### src/rtl/month_year.sv
// month_year: calendar stage below the day counter. Counts month 1..12 and
// year 0..YEAR_MAX on the day-overflow pulse. Also supports manual up/down
// adjustment of the month or the year.
// Optional build macro LEAP_GREGORIAN_EN: when it is defined, leap_year uses
// the full Gregorian rule through a registered decode. Otherwise leap_year
// uses the combinational mod-4 rule.
module month_year #(
    parameter int unsigned YEAR_MAX    = 9999,
    parameter int unsigned YEAR_RESET  = 2000,
    parameter int unsigned MONTH_RESET = 1
) (
    input  logic        clk_1Hz,
    input  logic        rst_n,
    input  logic        en_1,
    input  logic        carry_in,
    input  logic        adjust,
    input  logic        sel,
    input  logic        up,
    input  logic        down,
    output logic [3:0]  month_bin,
    output logic [13:0] year_bin,
    output logic        leap_year,
    output logic        carry_out
);

    localparam logic [13:0] C_YEAR_MAX    = 14'(YEAR_MAX);
    localparam logic [13:0] C_YEAR_RESET  = 14'(YEAR_RESET);
    localparam logic [3:0]  C_MONTH_RESET = 4'(MONTH_RESET);

    logic [3:0]  r_month;
    logic [13:0] r_year;
    logic        r_carry;
    logic        r_up_q;
    logic        r_down_q;

    logic        w_up_rise;
    logic        w_down_rise;
    logic [3:0]  w_month_nxt;
    logic [13:0] w_year_nxt;
    logic        w_carry_nxt;

    assign w_up_rise   = up & ~r_up_q;
    assign w_down_rise = down & ~r_down_q;

    // Next month/year/carry from count mode or from adjust-mode button edges.
    always_comb begin
        // NOTE: every output of this block gets a default first, so no path leaves it unassigned and no latch is inferred.
        w_month_nxt = r_month;
        w_year_nxt  = r_year;
        w_carry_nxt = 1'b0;
        if (!adjust) begin
            if (en_1 && carry_in) begin
                if (r_month == 4'd12) begin
                    w_month_nxt = 4'd1;
                    if (r_year == C_YEAR_MAX) begin
                        w_year_nxt  = '0;
                        w_carry_nxt = 1'b1;
                    end else begin
                        w_year_nxt = r_year + 14'd1;
                    end
                end else begin
                    w_month_nxt = r_month + 4'd1;
                end
            end
        end else if (w_up_rise != w_down_rise) begin
            // Two simultaneous edges cancel each other. A month wrap never touches the year.
            if (!sel) begin
                if (w_up_rise) begin
                    w_month_nxt = (r_month == 4'd12) ? 4'd1 : r_month + 4'd1;
                end else begin
                    w_month_nxt = (r_month == 4'd1) ? 4'd12 : r_month - 4'd1;
                end
            end else begin
                if (w_up_rise) begin
                    w_year_nxt = (r_year == C_YEAR_MAX) ? 14'd0 : r_year + 14'd1;
                end else begin
                    w_year_nxt = (r_year == 14'd0) ? C_YEAR_MAX : r_year - 14'd1;
                end
            end
        end
    end

    // Calendar state and button history. The button history is sampled in every mode.
    always_ff @(posedge clk_1Hz or negedge rst_n) begin
        if (!rst_n) begin
            r_month  <= C_MONTH_RESET;
            r_year   <= C_YEAR_RESET;
            r_carry  <= 1'b0;
            r_up_q   <= 1'b0;
            r_down_q <= 1'b0;
        end else begin
            // NOTE: non-blocking assignments, so every register samples the values from before this edge.
            r_month  <= w_month_nxt;
            r_year   <= w_year_nxt;
            r_carry  <= w_carry_nxt;
            r_up_q   <= up;
            r_down_q <= down;
        end
    end

`ifdef LEAP_GREGORIAN_EN
    function automatic logic greg_leap(input logic [13:0] y);
        return ((y[1:0] == 2'b00) && ((y % 14'd100) != 14'd0)) ||
               ((y % 14'd400) == 14'd0);
    endfunction

    localparam logic C_LEAP_RESET = greg_leap(C_YEAR_RESET);

    logic r_leap;

    // Registered Gregorian decode. It lags a year change by one cycle and has
    // settled long before the next month step.
    always_ff @(posedge clk_1Hz or negedge rst_n) begin
        if (!rst_n) begin
            r_leap <= C_LEAP_RESET;
        end else begin
            r_leap <= greg_leap(r_year);
        end
    end

    assign leap_year = r_leap;
`else
    assign leap_year = (r_year[1:0] == 2'b00);
`endif

    assign month_bin = r_month;
    assign year_bin  = r_year;
    assign carry_out = r_carry;

endmodule

### config.mk
export PLATFORM = asap7
export DESIGN_NAME = month_year
export DESIGN_NICKNAME = d
export VERILOG_FILES = /design/src/rtl/month_year.sv
export SDC_FILE = /design/constraint.sdc
export NUM_CORES = 1
export LEC_CHECK = 0
export BUFFER_PORTS_ARGS = -buffer_cell BUFx3_ASAP7_75t_R
export CAP_MARGIN = 20
export CORE_ASPECT_RATIO = 0.6
export CORE_MARGIN = 1
export CORE_UTILIZATION = 55
export CORNER = TC
export DETAILED_ROUTE_END_ITERATION = 8
export GPL_ROUTABILITY_DRIVEN = 0
export GPL_TIMING_DRIVEN = 0
export HOLD_SLACK_MARGIN = 10.0
export PLACE_DENSITY = 0.89
export SETUP_SLACK_MARGIN = 15.0
export SLEW_MARGIN = 10
export SYNTH_ARGS = -nofsm -noshare
export SYNTH_HDL_FRONTEND = slang
export SYNTH_SLANG_ARGS = --single-unit
### constraint.sdc
# times in ps, capacitances in fF
create_clock -name clk_1Hz -period 500 [get_ports clk_1Hz]
set_input_delay 50 -clock clk_1Hz [delete_from_list [all_inputs] [get_ports clk_1Hz]]
set_output_delay 50 -clock clk_1Hz [all_outputs]
set_load 10 [all_outputs]
### asap7_excerpts/config.mk
# Excerpt of asap7/config.mk
# A value set with ?= is a default, which the design's own settings replace.
export DONT_USE_CELLS          = *x1p*_ASAP7* *xp*_ASAP7*
export DONT_USE_CELLS          += SDF* ICG*
export IO_PLACER_H             ?= M4
export IO_PLACER_V             ?= M5
export MIN_ROUTING_LAYER       ?= M2
export MIN_CLK_ROUTING_LAYER   ?= M4
export MAX_ROUTING_LAYER       ?= M7
### asap7_excerpts/tech.lef
# Excerpt of asap7/lef/asap7_tech_1x_201209.lef
LAYER M1
  TYPE ROUTING ;
  DIRECTION VERTICAL ;
  PITCH 0.036 ;
  WIDTH 0.018 ;
END M1
LAYER M2
  TYPE ROUTING ;
  DIRECTION HORIZONTAL ;
  WIDTH 0.018 ;
  PITCH 0.045 0.036 ;
END M2
LAYER M3
  TYPE ROUTING ;
  DIRECTION VERTICAL ;
  PITCH 0.036 ;
  WIDTH 0.018 ;
END M3
LAYER M4
  TYPE ROUTING ;
  DIRECTION HORIZONTAL ;
  PITCH 0.048 ;
  WIDTH 0.024 ;
END M4
LAYER M5
  TYPE ROUTING ;
  DIRECTION VERTICAL ;
  PITCH 0.048 ;
  WIDTH 0.024 ;
END M5
LAYER M6
  TYPE ROUTING ;
  DIRECTION HORIZONTAL ;
  PITCH 0.064 ;
  WIDTH 0.032 ;
END M6
LAYER M7
  TYPE ROUTING ;
  DIRECTION VERTICAL ;
  PITCH 0.064 ;
  WIDTH 0.032 ;
  TYPE ROUTING ;
  DIRECTION VERTICAL ;
END M7
# Excerpt of asap7/lef/asap7sc7p5t_28_R_1x_220121a.lef
SITE asap7sc7p5t
  CLASS CORE ;
  SIZE 0.054 BY 0.270 ;
END asap7sc7p5t
### asap7_excerpts/setRC.tcl
# Excerpt of asap7/setRC.tcl
# kohm/um and fF/um, for estimates until the routed wires are extracted.
set_layer_rc -layer M2 -resistance 4.62311E-02 -capacitance 1.84542E-01
set_layer_rc -layer M3 -resistance 3.63251E-02 -capacitance 1.53955E-01
set_layer_rc -layer M4 -resistance 2.03083E-02 -capacitance 1.89434E-01
set_layer_rc -layer M5 -resistance 1.93005E-02 -capacitance 1.71593E-01
set_layer_rc -layer M6 -resistance 1.18619E-02 -capacitance 1.76146E-01
set_layer_rc -layer M7 -resistance 1.25311E-02 -capacitance 1.47030E-01
set_wire_rc -signal -resistance 3.23151E-02 -capacitance 1.73323E-01
set_wire_rc -clock -resistance 5.13971E-02 -capacitance 1.44549E-01
### asap7_excerpts/cells.lib
/* Parts of the Liberty data used for synthesis and timing (excerpt, values as in the source). It
   holds, for a selection of cell families, the type with the most instances after synthesis of run
   1. Some cells of the worst setup path after layout of run 1 are included. Some of that path's
   arcs have their delay table, in full. Where several tables fit an arc's edges, the slowest sets
   its delay; tables that set no delay on this path are left out. Units and nominal conditions, the
   same in each file, are given once. Everything else is left out. */
/* asap7/lib/NLDM/asap7sc7p5t_INVBUF_RVT_TT_nldm_220122.lib.gz */
library (asap7sc7p5t_INVBUF_RVT_TT_nldm_211120) {
  delay_model : table_lookup;
  capacitive_load_unit (1,ff);
  leakage_power_unit : "1pW";
  time_unit : "1ps";
  voltage_unit : "1V";
  nom_temperature : 25;
  nom_voltage : 0.7;
  operating_conditions (PVT_0P7V_25C) {
    process : 1;
    temperature : 25;
    voltage : 0.7;
  }
  lu_table_template (delay_template_7x7_x1) {
    variable_1 : input_net_transition;
    variable_2 : total_output_net_capacitance;
  }
  cell (INVx1_ASAP7_75t_R) {
    area : 0.04374;
    leakage_power () {
      value : 51.1588;
    }
    pin (Y) {
      direction : output;
      function : "!A";
      timing () {
        related_pin : "A";
        timing_sense : negative_unate;
        timing_type : combinational;
        cell_fall (delay_template_7x7_x1) {
          index_1 ("5, 10, 20, 40, 80, 160, 320");
          index_2 ("0.72, 1.44, 2.88, 5.76, 11.52, 23.04, 46.08");
          values ( \
            "6.00518, 8.39622, 13.0781, 22.4237, 41.1426, 78.379, 153.031", \
            "7.71302, 10.1596, 14.8368, 24.1492, 42.761, 80.0613, 154.617", \
            "10.1061, 13.3743, 18.4017, 27.697, 46.399, 83.5346, 158.105", \
            "13.269, 17.8226, 24.5832, 35.049, 53.655, 90.7296, 165.181", \
            "17.3575, 23.7179, 33.1966, 47.1425, 68.0362, 105.158, 179.514", \
            "22.5185, 31.2389, 44.3655, 63.7283, 92.1292, 134.491, 208.906", \
            "28.6074, 40.4989, 58.5851, 85.3283, 124.678, 182.428, 267.697" \
          );
        }
      }
    }
    pin (A) {
      direction : input;
      capacitance : 0.619928;
    }
  }
}
/* asap7/lib/NLDM/asap7sc7p5t_OA_RVT_TT_nldm_211120.lib.gz */
library (asap7sc7p5t_OA_RVT_TT_nldm_211120) {
  lu_table_template (delay_template_7x7_x1) {
    variable_1 : input_net_transition;
    variable_2 : total_output_net_capacitance;
  }
  cell (OA211x2_ASAP7_75t_R) {
    area : 0.11664;
    pin (Y) {
      direction : output;
      function : "(A1 * B * C) + (A2 * B * C)";
      timing () {
        related_pin : "B";
        timing_sense : positive_unate;
        timing_type : combinational;
        when : "(A1 * A2 * C)";
        cell_fall (delay_template_7x7_x1) {
          index_1 ("5, 10, 20, 40, 80, 160, 320");
          index_2 ("1.44, 2.88, 5.76, 11.52, 23.04, 46.08, 92.16");
          values ( \
            "35.09, 39.0991, 45.5272, 56.2338, 75.6081, 113.393, 188.486", \
            "36.8354, 40.8781, 47.2683, 57.9714, 77.4708, 115.231, 190.341", \
            "40.1358, 44.159, 50.5925, 61.3056, 80.8182, 118.601, 193.693", \
            "47.7278, 51.6978, 58.1822, 68.9126, 88.4301, 126.244, 201.343", \
            "61.6576, 65.7377, 72.195, 82.9658, 102.491, 140.269, 215.308", \
            "82.877, 87.5061, 94.5731, 105.796, 125.486, 163.275, 238.28", \
            "113.474, 118.779, 126.622, 138.773, 158.961, 196.839, 271.905" \
          );
        }
      }
    }
    pin (A1) {
      direction : input;
      capacitance : 0.488092;
    }
    pin (A2) {
      direction : input;
      capacitance : 0.516908;
    }
    pin (B) {
      direction : input;
      capacitance : 0.393812;
    }
    pin (C) {
      direction : input;
      capacitance : 0.404454;
    }
  }
}
/* asap7/lib/NLDM/asap7sc7p5t_SEQ_RVT_TT_nldm_220123.lib */
library (asap7sc7p5t_SEQ_RVT_TT_nldm_220123) {
  cell (DFFASRHQNx1_ASAP7_75t_R) {
    area : 0.37908;
    leakage_power () {
      value : 288.555;
    }
    pin (QN) {
      direction : output;
      function : "IQN";
    }
    pin (CLK) {
      direction : input;
      capacitance : 0.462899;
    }
    pin (D) {
      direction : input;
      capacitance : 0.561679;
    }
    pin (RESETN) {
      direction : input;
      capacitance : 0.73979;
    }
    pin (SETN) {
      direction : input;
      capacitance : 1.07945;
    }
    ff (IQN,IQNN) {
      clear : "!SETN";
      clocked_on : "CLK";
      next_state : "!D";
      preset : "!RESETN";
    }
  }
}
/* asap7/lib/NLDM/asap7sc7p5t_SIMPLE_RVT_TT_nldm_211120.lib.gz */
library (asap7sc7p5t_SIMPLE_RVT_TT_nldm_211120) {
  lu_table_template (delay_template_7x7_x1) {
    variable_1 : input_net_transition;
    variable_2 : total_output_net_capacitance;
  }
  cell (NAND2x1_ASAP7_75t_R) {
    area : 0.08748;
    leakage_power () {
      value : 91.2355;
    }
    pin (Y) {
      direction : output;
      function : "(!A) + (!B)";
    }
    pin (A) {
      direction : input;
      capacitance : 0.990183;
    }
    pin (B) {
      direction : input;
      capacitance : 0.990331;
    }
  }
  cell (OR3x1_ASAP7_75t_R) {
    area : 0.08748;
    pin (Y) {
      direction : output;
      function : "(A) + (B) + (C)";
      timing () {
        related_pin : "B";
        timing_sense : positive_unate;
        timing_type : combinational;
        cell_fall (delay_template_7x7_x1) {
          index_1 ("5, 10, 20, 40, 80, 160, 320");
          index_2 ("0.72, 1.44, 2.88, 5.76, 11.52, 23.04, 46.08");
          values ( \
            "27.4302, 31.0292, 36.947, 47.2419, 66.3424, 103.807, 178.462", \
            "28.5706, 32.1562, 38.094, 48.3869, 67.5059, 104.964, 179.622", \
            "30.9661, 34.5532, 40.4876, 50.7821, 69.9154, 107.366, 182.025", \
            "35.4464, 39.0772, 45.0603, 55.3883, 74.5117, 111.955, 186.613", \
            "42.1911, 46.0072, 52.2006, 62.8343, 82.1971, 119.682, 194.327", \
            "52.2049, 56.285, 62.7755, 73.5906, 93.0974, 131.046, 205.641", \
            "67.7803, 72.1708, 79.2073, 90.3937, 110.074, 147.822, 223.104" \
          );
        }
      }
    }
    pin (A) {
      direction : input;
      capacitance : 0.591509;
    }
    pin (B) {
      direction : input;
      capacitance : 0.553062;
    }
    pin (C) {
      direction : input;
      capacitance : 0.553348;
    }
  }
}
# The excerpt's cells in the synthesized netlist of run 1
[synth_cells_by_type] cell_type="INVx1" n=26 total_area_um2=1.137
[synth_cells_by_type] cell_type="DFFASRHQNx1" n=21 total_area_um2=7.961
[synth_cells_by_type] cell_type="NAND2x1" n=15 total_area_um2=1.312
[synth_cells_by_type] cell_type="OR3x1" n=7 total_area_um2=0.612
[synth_cells_by_type] cell_type="OA211x2" n=2 total_area_um2=0.233
[synth_cells_by_type] cell_type="types not in the excerpt (24)" n=124 total_area_um2=13.078
[synth_cells_by_type] cell_type="all cells" n=195 total_area_um2=24.334

# Cell delays on the worst setup path of the routed design of run 1
# With extracted wires. A load is pins plus wire; the timer also models wire resistance, so a delay can differ from the table's value at that load.
[layout_path_start] path_type="register -> register" launch_clk_at_ps=48.6
[layout_arcs] cell_type="DFFASRHQNx1" arc="CLK to QN" edge_in_out="rise to rise" input_wire_delay_ps=0.0 input_transition_ps=39.5 fanout=8 load_fF=5.85 arc_delay_ps=89.4
[layout_arcs] cell_type="AND4x1" arc="A to Y" edge_in_out="rise to rise" input_wire_delay_ps=1.3 input_transition_ps=65.7 fanout=1 load_fF=0.61 arc_delay_ps=39.3
[layout_arcs] cell_type="BUFx2" arc="A to Y" edge_in_out="rise to rise" input_wire_delay_ps=0.0 input_transition_ps=14.4 fanout=8 load_fF=7.22 arc_delay_ps=32.3
[layout_arcs] cell_type="AND4x1" arc="D to Y" edge_in_out="rise to rise" input_wire_delay_ps=0.7 input_transition_ps=36.7 fanout=4 load_fF=3.95 arc_delay_ps=49.8
[layout_arcs] cell_type="INVx1" arc="A to Y" edge_in_out="rise to fall" input_wire_delay_ps=0.3 input_transition_ps=43.6 fanout=1 load_fF=0.59 arc_delay_ps=12.7
[layout_arcs] cell_type="OR3x1" arc="B to Y" edge_in_out="fall to fall" input_wire_delay_ps=0.0 input_transition_ps=13.6 fanout=3 load_fF=1.98 arc_delay_ps=35.1
[layout_arcs] cell_type="OA211x2" arc="B to Y" edge_in_out="fall to fall" input_wire_delay_ps=0.2 input_transition_ps=21.4 fanout=1 load_fF=1.29 arc_delay_ps=40.2
[layout_arcs] cell_type="AOI21x1" arc="B to Y" edge_in_out="fall to rise" input_wire_delay_ps=0.1 input_transition_ps=14.8 fanout=1 load_fF=0.68 arc_delay_ps=13.1
[layout_capture] t_arrival_ps=363.4 required_time_ps=531.6 path_slack_ps=168.2

==> impl_metrics.env, run 1 <==
export IMPL_pwr_share_comb_pct=65.2
export IMPL_fin_crit_ps=332
export IMPL_wl_m4_um=69
export IMPL_yosysMostFrequentCell="INVx1"
export IMPL_cts_tree="done"
export IMPL_seqPwrFrac_pct=24.8
export IMPL_wire_per_inst_um=1.73
export IMPL_stdcell_count=285
export IMPL_nFillCells=219
export IMPL_slew_violations=0
export IMPL_setup_violations=0
export IMPL_grt_use_total_pct=8.13
export IMPL_status="finished clean"
export IMPL_fmax_mhz=3010
export IMPL_synthTopCellsByCount="26 x INVx1, 21 x DFFASRHQNx1, 15 x NAND2x1"
export IMPL_port_buffers=27
export IMPL_io_pins=28
export IMPL_crit_fanout=8
export IMPL_drt_total_wl_um=492
export IMPL_rows=18
export IMPL_die_h_um=7.15
export IMPL_grt_max_degree=22
export IMPL_cts_sinks=21
export IMPL_cap_violations=0
export IMPL_skew_ps=5.10
export IMPL_area_growth_pct=20.3
export IMPL_firstDrtPassIters=4
export IMPL_numCtsBuffers=3
export IMPL_cp_arrival_ps=363
export IMPL_root_buffer="BUFx2"
export IMPL_critPathKind="register to register"
export IMPL_clkLatencyLatePin_ps=49
export IMPL_synth_area_sq_um=24.3
export IMPL_drt_iter0_drc=67
export IMPL_synth_top_area_share_pct=32.7
export IMPL_dieArea_sq_um=75.7
export IMPL_finalHoldViolations=0
export IMPL_avgSynthCellArea_sq_um=0.125
export IMPL_wl_m2_um=198
export IMPL_multi_input_area_sq_um=13.9
export IMPL_vias=2029
export IMPL_num_antenna_cells=0
export IMPL_worstMarginPinSlew_ps=87.6
export IMPL_drc=0
export IMPL_htreeDepth=1
export IMPL_nets=258
export IMPL_pwr_share_clk_pct=10.0
export IMPL_grt_pass1_vias=1717
export IMPL_drive_above_1_share_pct=32.9
export IMPL_p_switching_w=0.000155
export IMPL_startpoint_type="register"
export IMPL_reg2reg_slack_ps=168
export IMPL_dpl_cell_count=278
export IMPL_period_share_pct=66.4
export IMPL_synthFlopType="DFFASRHQNx1"
export IMPL_ys_types=29
export IMPL_final_setup_tns_ps=0
export IMPL_async_reset_ff_share_pct=100
export IMPL_grt_pass1_wl_um=792
export IMPL_peakVddDrop_mv=2.57
export IMPL_synthCells=195
export IMPL_grt_overflow=0
export IMPL_ys_top_cells_by_area="DFFASRHQNx1 33%, NAND2x1 5.4%, INVx1 4.7%"
export IMPL_ant_nets=0
export IMPL_slew_headroom_pct=72.6
export IMPL_hold_path_class="input pin to register"
export IMPL_rsz0062_at_grt="false"
export IMPL_end_kind="register"
export IMPL_leakage_nw=22.4
export IMPL_yosys_warnings=1
export IMPL_power_density_mw_per_mm2=10500
export IMPL_regArea_sq_um=7.96
export IMPL_wl_m3_um=209
export IMPL_start_util_pct=58.7
export IMPL_core_area_sq_um=41.5
export IMPL_internal_power_w=0.000152
export IMPL_die_x_um=10.6
export IMPL_yosys_area_top_type="DFFASRHQNx1"
export IMPL_place_hpwl_um=370
export IMPL_cts_buffer_depth=2
export IMPL_ys_seq_area_share_pct=32.7
export IMPL_ys_ff_latch=21
export IMPL_postCtsSetupRepairBufs=0
export IMPL_vias_per_cell=7.12
export IMPL_clkTransAtPathRegs_ps=40
export IMPL_crit_required_ps=532
export IMPL_swShare_pct=50.5
==> final timing paths <==
| kind | start | end | cells past startpoint |
|---|---|---|---|
| min in group asynchronous | rst_n | year_bin[3] | 2 |
| setup / recovery | year_bin[1] | year_bin[6] | 7 |
| hold reg to reg | month_bin[3] | month_bin[3] | 1 |
| setup reg to reg | year_bin[1] | year_bin[6] | 7 |
| hold / removal | down | r_down_q | 2 |
| max in group asynchronous | rst_n | year_bin[9] | 2 |
==> per-layer routing <==
| layer | share of wire (%) | track usage, % | vias up |
|---|---|---|---|
| M7 | 0 | 0 | - |
| M6 | 0 | 0 | 0 |
| M5 | 3.0 | 1.86 | 0 |
| M4 | 14 | 2.85 | 18 |
| M3 | 42 | 13.9 | 162 |
| M2 | 40 | 21.3 | 1074 |
| M1 | - | - | 775 |
==> per-stage QoR <==
step	hold WS (ps)	power, W	cell area, sq um	worst slack, ps	util (%)
after floorplan	23.3	0.000240	25.2	156	-
after global placement	55.0	0.000276	28.6	180	69.0
after detailed placement	55.0	0.000278	28.6	177	69.0
after CTS	12.6	0.000307	29.3	171	70.6
after global routing	11.8	0.000317	29.3	159	70.6
final	12.3	0.000308	29.3	168	70.6
==> cells by family after synthesis <==
group,count (synthesis),synth area share [%]
AOI/OAI and AO/OA,53,25.0
buffers and inverters,42,10.1
DFF,21,32.7
xor gates and xnor gates,8,5.33
and+or+nand+nor,70,26.7
other,1,0.180
==> worst max-delay path, stage by stage, from the launching register on <==
cell	delay (ps)
DFFASRHQNx1	89
AND4x1	39
BUFx2	32
AND4x1	50
INVx1	13
OR3x1	35
OA211x2	40
AOI21x1	13
==> layout by cell type (no fill, tap or decap), drive strengths merged, types with 6 or more instances in the layout <==
cell type,instances
XNOR2,8
OR4,6
AO32,7
AO221,6
OA21,10
AND2,11
INV,26
TIEHI,21
DFFASRHQN,21
AND4,8
NAND2,15
AO21,12
AND3,12
BUF,50
OR3,7
==> power by group through the flow <==
| stage | sequential, W | combinational, W | clock (W) |
|---|---|---|---|
| after global routing | 0.0000774 | 0.000207 | 0.0000321 |
| after CTS | 0.0000762 | 0.000201 | 0.0000307 |
| final | 0.0000763 | 0.000201 | 0.0000307 |
| after detailed placement | 0.0000777 | 0.000200 | 0 |
| after floorplan | 0.0000757 | 0.000165 | 0 |
| after global placement | 0.0000774 | 0.000199 | 0 |
==> layout make-up <==
type,count,share of cell area [%]
Timing Repair Buffer,30,8.82
Tap cell,36,3.59
Clock buffer,4,1.44
Inverter,26,3.89
Tie cell,21,3.14
Buffer,16,4.48
Multi-Input combinational cell,131,47.4
Sequential cell,21,27.2
==> registers in the layout (all words and copies together), names as in the netlist <==
signal,cells
r_up_q,1
year_bin,14
carry_out,1
r_down_q,1
month_bin,4
==> repair_timing <==
action                                 4_1_cts  5_1_grt
endpoints found under the hold margin       20        0
gates resized for setup                      0        0
hold buffers                                 3        0
Note: power is estimated with default switching activity, not from simulation.
==> inputs of run 2 (changes only) <==
--- a/config.mk
+++ b/config.mk
@@ -5,17 +5,18 @@
 export SDC_FILE = /design/constraint.sdc
 export NUM_CORES = 1
 export LEC_CHECK = 0
+export ABC_AREA = 1
 export BUFFER_PORTS_ARGS = -buffer_cell BUFx3_ASAP7_75t_R
 export CAP_MARGIN = 20
 export CORE_ASPECT_RATIO = 0.6
 export CORE_MARGIN = 1
-export CORE_UTILIZATION = 55
+export CORE_UTILIZATION = 53
 export CORNER = TC
 export DETAILED_ROUTE_END_ITERATION = 8
 export GPL_ROUTABILITY_DRIVEN = 0
 export GPL_TIMING_DRIVEN = 0
 export HOLD_SLACK_MARGIN = 10.0
-export PLACE_DENSITY = 0.89
+export PLACE_DENSITY = 0.88
 export SETUP_SLACK_MARGIN = 15.0
 export SLEW_MARGIN = 10
 export SYNTH_ARGS = -nofsm -noshare
==> constraint.sdc (replaced) <==
# times in ps, capacitances in fF
create_clock -name clk_1Hz -period 270 [get_ports clk_1Hz]
set_input_delay 27 -clock clk_1Hz [delete_from_list [all_inputs] [get_ports clk_1Hz]]
set_output_delay 27 -clock clk_1Hz [all_outputs]
set_load 10 [all_outputs]
==> impl_metrics.env, run 2 <==
export IMPL_die_h_um=7.85
export IMPL_grt_use_total_pct=8.33
export IMPL_period_share_pct=97.8
export IMPL_nets=340
export IMPL_peakVddDrop_mv=13.2
export IMPL_path_delay_family="simple AND/OR/NAND/NOR gates"
export IMPL_synthTopCellsByCount="37 x NOR2x1, 33 x NAND2x1, 23 x INVx1"
export IMPL_numCtsBuffers=3
export IMPL_ant_nets=0
export IMPL_mostFrequentLayoutCell="BUFx3"
export IMPL_start_util_pct=55.1
export IMPL_grt_pass1_wl_um=973
export IMPL_vias=2350
export IMPL_final_cell_mix="52 x BUFx3, 34 x NOR2x1, 29 x NAND2x1"
export IMPL_ys_seq_area_share_pct=26.4
export IMPL_leakage_nw=32.1
export IMPL_ys_ff_latch=21
export IMPL_clkLatencyLatePin_ps=49
export IMPL_cts_tree="done"
export IMPL_io_pins=28
export IMPL_cp_arrival_ps=297
export IMPL_synthFlopType="DFFASRHQNx1"
export IMPL_drive_above_1_share_pct=42.0
export IMPL_fin_crit_ps=264
export IMPL_cpPeakStageDelay_ps=87
export IMPL_fmax_mhz=3790
export IMPL_finalHoldViolations=0
export IMPL_critPathKind="register to register"
export IMPL_rows=21
export IMPL_yosys_warnings=1
export IMPL_wl_m4_um=63
export IMPL_path_buf_inv=1
export IMPL_place_hpwl_um=447
export IMPL_dieArea_sq_um=92.1
export IMPL_wl_m2_um=247
export IMPL_num_antenna_cells=0
export IMPL_cap_violations=0
export IMPL_p_total_w=0.000980
export IMPL_root_buffer="BUFx2"
export IMPL_wire_per_inst_um=1.68
export IMPL_grt_overflow=0
export IMPL_power_density_mw_per_mm2=25200
export IMPL_yosys_area_top_type="DFFASRHQNx1"
export IMPL_startpoint_type="register"
export IMPL_status="finished clean"
export IMPL_vias_per_cell=6.30
export IMPL_core_area_sq_um=54.8
export IMPL_port_buffers=27
export IMPL_slew_violations=0
export IMPL_area_growth_pct=28.8
export IMPL_synth_top_area_share_pct=26.4
export IMPL_drt_iter0_drc=40
export IMPL_cp_slowest_cell="DFFASRHQNx1"
export IMPL_async_reset_ff_share_pct=100
export IMPL_crit_required_ps=303
export IMPL_cts_sinks=21
export IMPL_die_x_um=11.7
export IMPL_setup_ws_ps=5.97
export IMPL_slew_headroom_pct=65.2
export IMPL_setup_violations=0
export IMPL_grt_pass1_vias=2131
export IMPL_cts_buffer_depth=2
export IMPL_hold_path_class="input pin to async pin"
export IMPL_end_kind="register"
export IMPL_largest_register_ffs=14
export IMPL_wl_m3_um=296
export IMPL_drt_total_wl_um=628
export IMPL_avgSynthCellArea_sq_um=0.124
export IMPL_cp_cell_sequence="NAND2x1 -> NOR2x2 -> NAND2x2 -> NOR2x2 -> NAND2x2 -> INVx2 -> NOR2x1 -> OAI21x1 -> NAND2x1"
export IMPL_worstMarginPinSlew_ps=111
export IMPL_yosysMostFrequentCell="NOR2x1"
export IMPL_clkTransAtPathRegs_ps=39
export IMPL_rsz0062_at_grt="true"
export IMPL_synthCells=243
export IMPL_firstDrtPassIters=4
export IMPL_drc=0
export IMPL_skew_ps=4.47
export IMPL_htreeDepth=1
export IMPL_ys_types=29
export IMPL_dp_slack_ps=-3.54
export IMPL_crit_fanout=4
export IMPL_synth_area_sq_um=30.2
export IMPL_ys_top_cells_by_area="DFFASRHQNx1 26%, NOR2x1 11%, NAND2x1 9.6%"
export IMPL_grt_max_degree=22
==> run 2: cell types whose count changed after synthesis, sizes merged, moves of 7 or more <==
cell   change
AOI21     +17
AO32       -7
NAND2     +24
XOR2      +12
OAI21     +10
XNOR2      -8
AND3      -10
NOR2      +40
==> run 2: area by class of cell <==
class / count / area, sq um
Buffer: 11 / 1.36
Clock buffer: 4 / 0.292
Fill cell: 268 / 15.9
Inverter: 30 / 1.55
Multi-Input combinational cell: 180 / 19.9
Sequential cell: 21 / 7.96
Tap cell: 42 / 1.22
Tie cell: 21 / 0.919
Timing Repair Buffer: 64 / 5.73
==> run 2: path summary, 6_finish.rpt <==
kind                                    from            to  slack (ps)  depth (start not counted)
worst max-delay path             year_bin[1]  year_bin[11]           6                          9
worst min-delay path                   rst_n  month_bin[3]          14                          3
worst max register to register   year_bin[1]  year_bin[11]           6                          9
worst min register to register  month_bin[3]  month_bin[3]          82                          3
max in group asynchronous              rst_n   year_bin[6]         193                          3
min in group clk_1Hz                  adjust   year_bin[2]          18                          4
==> run 2: routing by layer <==
| metal | global-route usage (%) | share of wire, % | up-vias |
|---|---|---|---|
| M7 | 0 | 0 | - |
| M6 | 0 | 0 | 0 |
| M5 | 1.34 | 3.2 | 0 |
| M4 | 2.71 | 10 | 21 |
| M3 | 16.0 | 47 | 144 |
| M2 | 20.6 | 39 | 1264 |
| M1 | - | - | 921 |
==> run 2: tightest hold or removal path: cells and delay by family <==
kind / cells / cell delay [ps]
buffers and inverters: 3 / 76
==> run 2: per-stage QoR <==
step                      util [%]  instances  setup TNS, ps  instance area [sq um]  hold slack [ps]
after floorplan                  -        263              0                   31.2            0.332
after global placement        63.6        332          -12.4                   34.8             32.4
after detailed placement      63.6        332          -17.3                   34.8             32.2
after CTS                     69.0        366              0                   37.8             11.5
after global routing          71.0        373          -3.81                   38.9             15.9
final                         71.0        373              0                   38.9             13.7
==> run 2: report_power, final <==
part / switching (W) / internal [W]
sequential: 0.0000336 / 0.000138
clock: 0.0000299 / 0.0000152
combinational: 0.000469 / 0.000295
total: 0.000532 / 0.000448
==> run 2: kinds of logic after synthesis <==
group / after synthesis / synth area share [%]
xor+xnor: 12 / 6.37
buf+inv: 41 / 9.32
flops: 21 / 26.4
compound gates: 57 / 20.9
simple gates: 111 / 36.9
other cells: 1 / 0.145
==> run 2: repair_timing <==
item | in CTS | in global routing
cloned | 0 | 0
endpoints found under the setup margin | 13 | 16
hold buffers | 12 | 1
pin swaps | 11 | 20
gates resized for setup | 4 | 10
hold endpoints to repair | 25 | 1
setup buffers | 18 | 6
==> inputs of run 3 (changes only) <==
--- a/config.mk
+++ b/config.mk
@@ -17,7 +17,6 @@
 export GPL_TIMING_DRIVEN = 0
 export HOLD_SLACK_MARGIN = 10.0
 export PLACE_DENSITY = 0.88
-export SETUP_SLACK_MARGIN = 15.0
 export SLEW_MARGIN = 10
 export SYNTH_ARGS = -nofsm -noshare
 export SYNTH_HDL_FRONTEND = slang
==> impl_metrics.env, run 3 (synthesized netlist as in run 2, its figures left out) <==
export IMPL_dieArea_sq_um=92.1
export IMPL_swShare_pct=53.5
export IMPL_fin_crit_ps=269
export IMPL_die_x_um=11.7
export IMPL_vias=2401
export IMPL_cts_buffer_depth=2
export IMPL_dp_slack_ps=-7.88
export IMPL_peakVddDrop_mv=11.3
export IMPL_rows=21
export IMPL_power_density_mw_per_mm2=25200
export IMPL_crit_required_ps=304
export IMPL_crit_fanout=4
export IMPL_cpPeakStageDelay_ps=87
export IMPL_vias_per_cell=6.30
export IMPL_rsz0062_at_grt="true"
export IMPL_htreeDepth=1
export IMPL_finalHoldViolations=0
export IMPL_num_antenna_cells=0
export IMPL_cts_tree="done"
export IMPL_status="finished clean"
export IMPL_cts_sinks=21
export IMPL_pwr_share_comb_pct=76.8
export IMPL_ant_nets=0
export IMPL_clkTransAtPathRegs_ps=39
export IMPL_fmax_mhz=3710
export IMPL_start_util_pct=55.1
export IMPL_numCtsBuffers=3
export IMPL_critPathKind="register to register"
export IMPL_startpoint_type="register"
export IMPL_stdcell_area_sq_um=38.9
export IMPL_grt_max_degree=22
export IMPL_wire_per_inst_um=1.69
export IMPL_skew_ps=5.01
export IMPL_cp_slowest_cell="DFFASRHQNx1"
export IMPL_largest_register_ffs=14
export IMPL_grt_overflow=0
export IMPL_area_growth_pct=28.9
export IMPL_period_share_pct=99.7
export IMPL_core_area_sq_um=54.8
export IMPL_wl_m4_um=65
export IMPL_grt_pass1_wl_um=987
export IMPL_p_switching_w=0.000525
export IMPL_slew_headroom_pct=65.5
export IMPL_cp_arrival_ps=303
export IMPL_grt_use_total_pct=8.37
export IMPL_drt_total_wl_um=644
export IMPL_cap_violations=0
export IMPL_firstDrtPassIters=2
export IMPL_drive_above_1_share_pct=41.0
export IMPL_mostFrequentLayoutCell="BUFx3"
export IMPL_whs_ps=14.5
export IMPL_seqPwrFrac_pct=17.5
export IMPL_die_h_um=7.85
export IMPL_slew_violations=0
export IMPL_grt_pass1_vias=2162
export IMPL_io_pins=28
export IMPL_final_cell_mix="62 x BUFx3, 37 x NOR2x1, 33 x NAND2x1"
export IMPL_drc=0
export IMPL_clkLatencyLatePin_ps=49
export IMPL_hold_path_class="input pin to async pin"
export IMPL_place_hpwl_um=464
export IMPL_worstMarginPinSlew_ps=110
export IMPL_setup_ws_ps=0.710
export IMPL_wl_m2_um=236
export IMPL_pwr_share_clk_pct=5.7
export IMPL_nets=348
export IMPL_internal_power_w=0.000456
export IMPL_wl_m3_um=319
export IMPL_drt_iter0_drc=54
export IMPL_cp_cell_sequence="NAND2x1 -> NOR2x2 -> NAND2x1 -> NOR2x1 -> AOI21x1 -> OAI21x1 -> AOI21x1"
export IMPL_placed_area_sq_um=34.7
export IMPL_leakage_nw=32.3
export IMPL_end_kind="register"
export IMPL_port_buffers=27
export IMPL_setup_violations=0
export IMPL_root_buffer="BUFx2"
## run 3: changes by cell type in the layout (fill, tap and decap cells not counted), sizes merged
cell / previous run / this run
BUF: 79 / 87
## run 3: repair_timing
action / 4_1_cts / 5_1_grt
hold buffers: 13 / 0
endpoints found under the hold margin: 25 / 0
setup buffers: 5 / 27
gates resized for setup: 0 / 2
pin swaps: 2 / 10
endpoints found under the setup margin: 9 / 13
## run 3: layout make-up
class | instances | area, sq um
multi-input cells | 180 | 19.4
well taps | 42 | 1.22
plain buffers | 11 | 1.34
flip-flops and latches | 21 | 7.96
tie cells | 21 | 0.919
repair buffers | 72 | 6.17
fillers | 272 | 15.9
clock buffers | 4 | 0.423
inverters | 30 | 1.52
## run 3: metrics by stage
stage                     setup TNS, ps  utilization, %  std cells  total power, W
after floorplan                       0               -        263        0.000752
after global placement            -19.3            63.3        332        0.000845
after detailed placement          -33.9            63.3        332        0.000854
after CTS                             0            66.6        354        0.000923
after global routing              -38.7            71.0        381         0.00101
final                                 0            71.0        381        0.000981
## run 3: metal layers
metal / global-route usage [%] / vias to the layer above / share of wire (%)
M7: 0 / - / 0
M3: 16.5 / 157 / 50
M2: 20.2 / 1281 / 37
M5: 1.58 / 0 / 3.6
M6: 0 / 0 / 0
M1: - / 937 / -
M4: 2.50 / 26 / 10
## run 3: final timing paths
| path | from | end | slack (ps) | cells past startpoint |
|---|---|---|---|---|
| max | year_bin[0] | year_bin[5] | 0.7 | 7 |
| min | rst_n | year_bin[12] | 14 | 3 |
| max reg2reg | year_bin[0] | year_bin[5] | 0.7 | 7 |
| min reg2reg | month_bin[0] | month_bin[0] | 89 | 2 |
| max in group asynchronous | rst_n | year_bin[6] | 192 | 3 |
| min in group clk_1Hz | adjust | year_bin[2] | 18 | 4 |
## run 3: power groups by stage
stage | logic [W] | clock network, W | registers [W]
after floorplan | 0.000577 | 0 | 0.000175
after global placement | 0.000667 | 0 | 0.000178
after detailed placement | 0.000674 | 0 | 0.000180
after CTS | 0.000690 | 0.0000580 | 0.000175
after global routing | 0.000777 | 0.0000607 | 0.000174
final | 0.000753 | 0.0000564 | 0.000172
## run 3: critical path, delay by kind of cell (launching register included)
kind / cells / cell delay [ps]
compound gates: 3 / 63
flops: 1 / 87
simple gates: 4 / 104
